File: config.mk
export PLATFORM = ihp-sg13g2
export DESIGN_NAME = cla_nibble_seq_adder
export DESIGN_NICKNAME = d
export VERILOG_FILES = /design/src/rtl/cla_nibble_seq_adder.sv
export SDC_FILE = /design/constraint.sdc
export NUM_CORES = 1
export LEC_CHECK = 0
export BUFFER_PORTS_ARGS = -buffer_cell sg13g2_buf_2
export CAP_MARGIN = 5
export CORE_ASPECT_RATIO = 1.25
export CORE_MARGIN = 30
export CORE_UTILIZATION = 24
export DETAILED_ROUTE_END_ITERATION = 12
export PLACE_DENSITY = 0.41
export SETUP_SLACK_MARGIN = 0.15
export SYNTH_ARGS = -nofsm -noshare
export SYNTH_HDL_FRONTEND = slang
export SYNTH_HIERARCHICAL = 1
export SYNTH_SLANG_ARGS = --single-unit
File: constraint.sdc
create_clock -name clk_i -period 2.32 [get_ports clk_i]
set_clock_uncertainty 0.15 [all_clocks]
set_input_delay 0.232 -clock clk_i [delete_from_list [all_inputs] [get_ports clk_i]]
set_output_delay 0.232 -clock clk_i [all_outputs]
set_load 0.01 [all_outputs]
File: src/rtl/cla_nibble_seq_adder.sv
// Multi-cycle W-bit adder that time-shares one 4-bit carry-lookahead slice
// across operand nibbles, LSB first, with a registered carry between passes.

module cla_adder_4bit (
   input  logic [3:0] a_i,
   input  logic [3:0] b_i,
   input  logic       cin_i,
   output logic [3:0] sum_o,
   output logic       cout_o
);
   logic [3:0] p, g;
   logic [4:0] c;

   assign p = a_i ^ b_i;
   assign g = a_i & b_i;

   // Flattened lookahead: every carry comes straight from g/p and cin.
   assign c[0] = cin_i;
   assign c[1] = g[0] | (p[0] & cin_i);
   assign c[2] = g[1] | (p[1] & g[0]) | (p[1] & p[0] & cin_i);
   assign c[3] = g[2] | (p[2] & g[1]) | (p[2] & p[1] & g[0])
               | (p[2] & p[1] & p[0] & cin_i);
   assign c[4] = g[3] | (p[3] & g[2]) | (p[3] & p[2] & g[1])
               | (p[3] & p[2] & p[1] & g[0])
               | (p[3] & p[2] & p[1] & p[0] & cin_i);

   assign sum_o  = p ^ c[3:0];
   assign cout_o = c[4];
endmodule

module cla_nibble_seq_adder #(
   parameter int NIBBLES = 4
) (
   input  logic                 clk_i,
   input  logic                 reset_i,
   input  logic                 start_i,
   input  logic [4*NIBBLES-1:0] a_i,
   input  logic [4*NIBBLES-1:0] b_i,
   input  logic                 cin_i,
   output logic                 busy_o,
   output logic                 done_o,
   output logic [4*NIBBLES-1:0] sum_o,
   output logic                 cout_o,
   output logic                 ovf_o
);
   localparam int W  = 4 * NIBBLES;
   localparam int IW = $clog2(NIBBLES);

   typedef enum logic [1:0] {IDLE, RUN, DONE} state_t;

   state_t          state_q, state_d;
   logic [IW-1:0]   idx_q, idx_d;
   logic [W-1:0]    opa_q, opa_d, opb_q, opb_d, sum_q, sum_d;
   logic            carry_q, carry_d, cout_q, cout_d, ovf_q, ovf_d;

   logic [3:0]      sl_a, sl_b, sl_sum;
   logic            sl_cout, accept, last;

   assign sl_a = opa_q[4*idx_q +: 4];
   assign sl_b = opb_q[4*idx_q +: 4];

   cla_adder_4bit u_slice (
      .a_i    (sl_a),
      .b_i    (sl_b),
      .cin_i  (carry_q),
      .sum_o  (sl_sum),
      .cout_o (sl_cout)
   );

   assign accept = start_i && (state_q == IDLE || state_q == DONE);
   assign last   = (idx_q == IW'(NIBBLES - 1));

   always_comb begin
      state_d = state_q;
      idx_d   = idx_q;
      opa_d   = opa_q;
      opb_d   = opb_q;
      carry_d = carry_q;
      sum_d   = sum_q;
      cout_d  = cout_q;
      ovf_d   = ovf_q;
      case (state_q)
         IDLE, DONE: begin
            state_d = accept ? RUN : IDLE;
            if (accept) begin
               opa_d   = a_i;
               opb_d   = b_i;
               carry_d = cin_i;
               idx_d   = '0;
               sum_d   = '0;
               cout_d  = 1'b0;
               ovf_d   = 1'b0;
            end
         end
         RUN: begin
            sum_d[4*idx_q +: 4] = sl_sum;
            carry_d = sl_cout;
            idx_d   = idx_q + IW'(1);
            if (last) begin
               // Overflow judged on the latched MSBs, not the live inputs.
               cout_d  = sl_cout;
               ovf_d   = (opa_q[W-1] == opb_q[W-1]) && (sl_sum[3] != opa_q[W-1]);
               state_d = DONE;
            end
         end
         default: state_d = IDLE;
      endcase
   end

   always_ff @(posedge clk_i) begin
      if (reset_i) begin
         state_q <= IDLE;
         idx_q   <= '0;
         opa_q   <= '0;
         opb_q   <= '0;
         carry_q <= 1'b0;
         sum_q   <= '0;
         cout_q  <= 1'b0;
         ovf_q   <= 1'b0;
      end else begin
         state_q <= state_d;
         idx_q   <= idx_d;
         opa_q   <= opa_d;
         opb_q   <= opb_d;
         carry_q <= carry_d;
         sum_q   <= sum_d;
         cout_q  <= cout_d;
         ovf_q   <= ovf_d;
      end
   end

   assign busy_o = (state_q == RUN);
   assign done_o = (state_q == DONE);
   assign sum_o  = sum_q;
   assign cout_o = cout_q;
   assign ovf_o  = ovf_q;
endmodule

# Word level (Yosys, flattened, before mapping)
# Index checks and enable logic that the tools add are counted.
# word_totals
out_inout_bits	20
ff_bits	55
# classes
muxes	15
bitwise	29
shift	4
reduce_logical	9
addsub	2
eq_ne	7
# ops
op	n
4-bit negator with 34-bit output	1
4-bit by 34-bit variable shift with 16-bit output, first input constant	1
4-bit by 34-bit variable part select with 16-bit output	1
16-bit one-hot mux with 2 select lines	1
16-bit by 5-bit variable part select with 4-bit output	2
1-bit bitwise AND	16
16-bit bitwise mux	1
16-bit two-way mux	1
1-bit OR	10
2-bit one-hot mux with 2 select lines	2
4-bit bitwise XOR	2
1-bit one-hot mux with 2 select lines	3
1-bit two-way mux	5
4-bit bitwise AND	1
2-bit equality test, second input constant	2
2-bit two-way mux	2
2-bit AND reduction	2
3-bit AND reduction	1
2-bit by 1-bit adder with 2-bit output, second input constant	1
2-bit by 1-bit equality test with 1-bit output, second input constant	1
1-bit logical AND	2
2-bit zero test	1
2-bit by 1-bit inequality test with 1-bit output, second input constant	1
2-bit inequality test, second input constant	1
other kinds (5)	5

# Depth between registers and ports, before layout
# depth
word_depth	11
mapped_depth	12

# Cells and area by module
# Netlist, hierarchy kept.
# by_module_without_submodules
mod	instances	area_per_inst_um2	cells_per_inst
cla_nibble_seq_adder	1	4842.6	259
cla_adder_4bit	1	239.5	22

# Worst setup path after synthesis
# OpenSTA, ideal clock, no wires.
# synth_path
kind	register to register
startpoint	reg idx_q[0]
endpoint	reg sum_q[11] (netlist: sum_o[11])
t_arrival_ps	1506
path_stages_with_launch	11
path_slack_ps	546
path_cell_list	dfrbpq_1 -> buf_4 -> buf_4 -> mux4_1 -> o21ai_1 -> a21oi_2 -> o21ai_1 -> nand2_1 -> xnor2_1 -> nor2b_1 -> a21o_1
# synth_between
word_cells_on_any_way	25
# synth_rtl
element	line_no	source
from (decl)	52	logic [IW-1:0] idx_q, idx_d;
from (signal assigned)	122	idx_q <= idx_d;
16-bit by 5-bit variable part select with 4-bit output *	60	assign sl_b = opb_q[4*idx_q +: 4];
net sl_b[0]	56	logic [3:0] sl_a, sl_b, sl_sum;
4-bit bitwise AND or 4-bit bitwise XOR (tied branches)	15, 14	
1-bit bitwise AND (on tied branches)	21, 22	
1-bit OR or 1-bit bitwise AND (tied branches)	21, 22	
1-bit OR *	22	| (p[2] & p[1] & p[0] & cin_i);
4-bit bitwise XOR *	27	assign sum_o = p ^ c[3:0];
net sl_sum[3]	56	
4-bit by 34-bit variable part select with 16-bit output *	96	sum_d[4*idx_q +: 4] = sl_sum;
16-bit bitwise mux *	96	
16-bit one-hot mux with 2 select lines *	82	case (state_q)
to (signal assigned)	126	sum_q <= sum_d;
to (decl)	53	logic [W-1:0] opa_q, opa_d, opb_q, opb_d, sum_q, sum_d;
# The timed path passes the listed nets; every way through them passes the cells marked *.
# A chain may end at the register's enable or synchronous reset.

# Worst setup path after layout
# Ends and elaborated chain as after synthesis.

==> reports/results.ini <==
[worst_setup_path]
worstPathCellList=mux4_1 > o21ai_1 > a21oi_2 > o21ai_1 > nand2_1 > xnor2_1 > nor2b_1 > a21o_1
end_kind=flop
slowest_stage=mux4_1
cp_max_fo=8
cp-start-kind=flop
path_common_cell=o21ai_1
crit_arrival_ps=1790
max_stage_delay_ps=330
required_ps=2240
crit_type=reg2reg

[clocking]
post-cts-setup-buffers=0
path_clk_slew_ps=30
htree_levels=3
cts_tree=done
postCtsHoldBufs=0
numCtsBuffers=9
clock_path_buffers=2
clockRootBuffer=buf_8
clock-sinks=55
cts_resized=0
clock_latency_ps=180

[floorplanning]
start_util_pct=24.7
tap-cell-count=0
dieArea_um2=42300
rows=42
dieWidth_um=190
design.core.area_um2=20600
io_pins=56
die_h_um=223

[route]
drt_wl_total_mm=11.1
initialDrtViolationCount=72
viasPerCell=5.27
antenna_left=0
via_count=2125
routedWlPerCell_um=27.6
drc=0
first_pass_iters=4

[yosys]
yosysMostFrequentCell=nand2_1
yosys-top-cells-area=dfrbpq_1 (53%), nand2_1 (10%), a21oi_1 (6.8%)
yosys.area.top_type_share_pct=53.0
syn_inst=281
synth.distinct_cells=29
yosys_most_used_dff=dfrbpq_1
seq_area_frac_synth_pct=53.0
synth_seq_cells=55
ys_top_cells_by_count=nand2_1 (70), dfrbpq_1 (55), a21oi_1 (38)
avgSynthCellArea_um2=18.1
yosys.area.top_type=dfrbpq_1
ys_warn_count=4
synthesis.area_um2=5080

[finish]
diodes=0
drive_gt1_share_pct=19.4
syn_to_final_growth_pct=20.5
design_area_um2=6130
fillCellCount=1431
fin_nets=440
final_cells=403
fin_util_pct=29.8

[global_route]
use_metal2_pct=9.55
antenna_found_initial=0
gr-total-overflow=0
grt_usage_pct=3.68
grt_pass1_vias=2316
grtUsagemetal3_pct=5.64
busiest_layer=Metal2
use_metal4_pct=0
grt_pass1_wl_mm=16.5
grt_max_degree=9

[place]
post-place-cells=393
io_buffers=55
place_ws_ps=309
placed_area_um2=5910
dp_hpwl_mm=8.96
place_congestion=0.499

[pwr]
power.total_mw=2.06
peakVddDrop_mv=2.39
power.density_nw_per_um2=336
p_leak_nw=915

[timing]
tightest_slew_ps=271
fin_ws_ps=443
final.period_utilization_pct=80.9
fanout_violations=0
finalCriticalPeriod_ps=1880
setup_viol_count_final=0
maxSlewViolCount=0
hold_ws_ps=69.0
tns_ps=0
rsz0062_at_grt=no
maxSlewHeadroom_pct=89.2
fmax_mhz=533
final-hold-violation-count=0

[outcome]
status=complete, no violations

[flow_run]
cap_violations=0

[min_path]
hp-class=in2reg

==> per-layer routing <==
metal	up-vias	wire length [um]
Metal3	11	4830
Metal1	1194	-
Metal4	0	65
Metal2	920	6220
Metal5	-	0
==> power breakdown <==
group          switching [mW]  internal [mW]
clock network           0.234          0.287
registers              0.0206           1.33
logic                  0.0993         0.0815
==> sequential cells by signal, summed over array words and instances (netlist names) <==
name and cells:
sum_o 16, idx_q 2, opa_q 16, cout_o 1, opb_q 16, carry_q 1
ovf_o 1, state_q 2
==> kinds of logic (layout without fill, tap and decap cells) <==
| logic type | after synthesis | count (layout) | share of synthesized area, % |
|---|---|---|---|
| other | 1 | 55 | 0.143 |
| xor gates and xnor gates | 8 | 8 | 2.28 |
| and+or+nand+nor | 112 | 112 | 19.5 |
| muxes | 8 | 8 | 6.00 |
| AOI/OAI and AO/OA | 63 | 63 | 12.7 |
| DFF | 55 | 55 | 53.0 |
| buffers and inverters | 34 | 102 | 6.39 |
==> placed cells by master, fill, tap and decap left out, drive strengths merged <==
cell type  netlist  final
nor4            12     12
nand3            2      2
and2             4      4
nor2             4      4
dfrbpq          55     55
nand2           71     71
o21ai            4      4
nand3b           1      1
xnor2            8      8
mux4             8      8
a21oi           39     39
inv             14     15
buf             20     87
nor3             4      4
nand2b           3      3
or2              1      1
a22oi            3      3
nor2b            9      9
and3             1      1
tiehi            1     55
a21o            17     17
==> worst max-delay path, delay by kind of cell (launching register included) <==
kind / cells / cell delay, ps
xor+xnor: 1 / 160
compound gates: 4 / 560
simple gates: 2 / 280
flops: 1 / 300
mux: 1 / 330
==> area by class of cell <==
| class | count | area [um2] | share of cell area [%] |
|---|---|---|---|
| clock buffers | 9 | 212 | 3.47 |
| clock inverters | 1 | 5.44 | 0.0889 |
| inverters | 14 | 88.9 | 1.45 |
| multi-input cells | 191 | 2060 | 33.6 |
| flip-flops and latches | 55 | 2700 | 44.0 |
| tie cells | 55 | 399 | 6.52 |
| repair buffers | 78 | 668 | 10.9 |
==> worst paths after layout <==
| kind | slack, ps | end | cells past startpoint | startpoint |
|---|---|---|---|---|
| worst max-delay path | 440 | sum_o[11] | 8 | idx_q[0] |
| worst min-delay path | 70 | opb_q[10] | 3 | b_i[10] |
| worst max register to register | 440 | sum_o[11] | 8 | idx_q[0] |
| worst min register to register | 150 | opb_q[9] | 2 | opb_q[9] |
No activity file was read; power rests on OpenSTA's default activity.
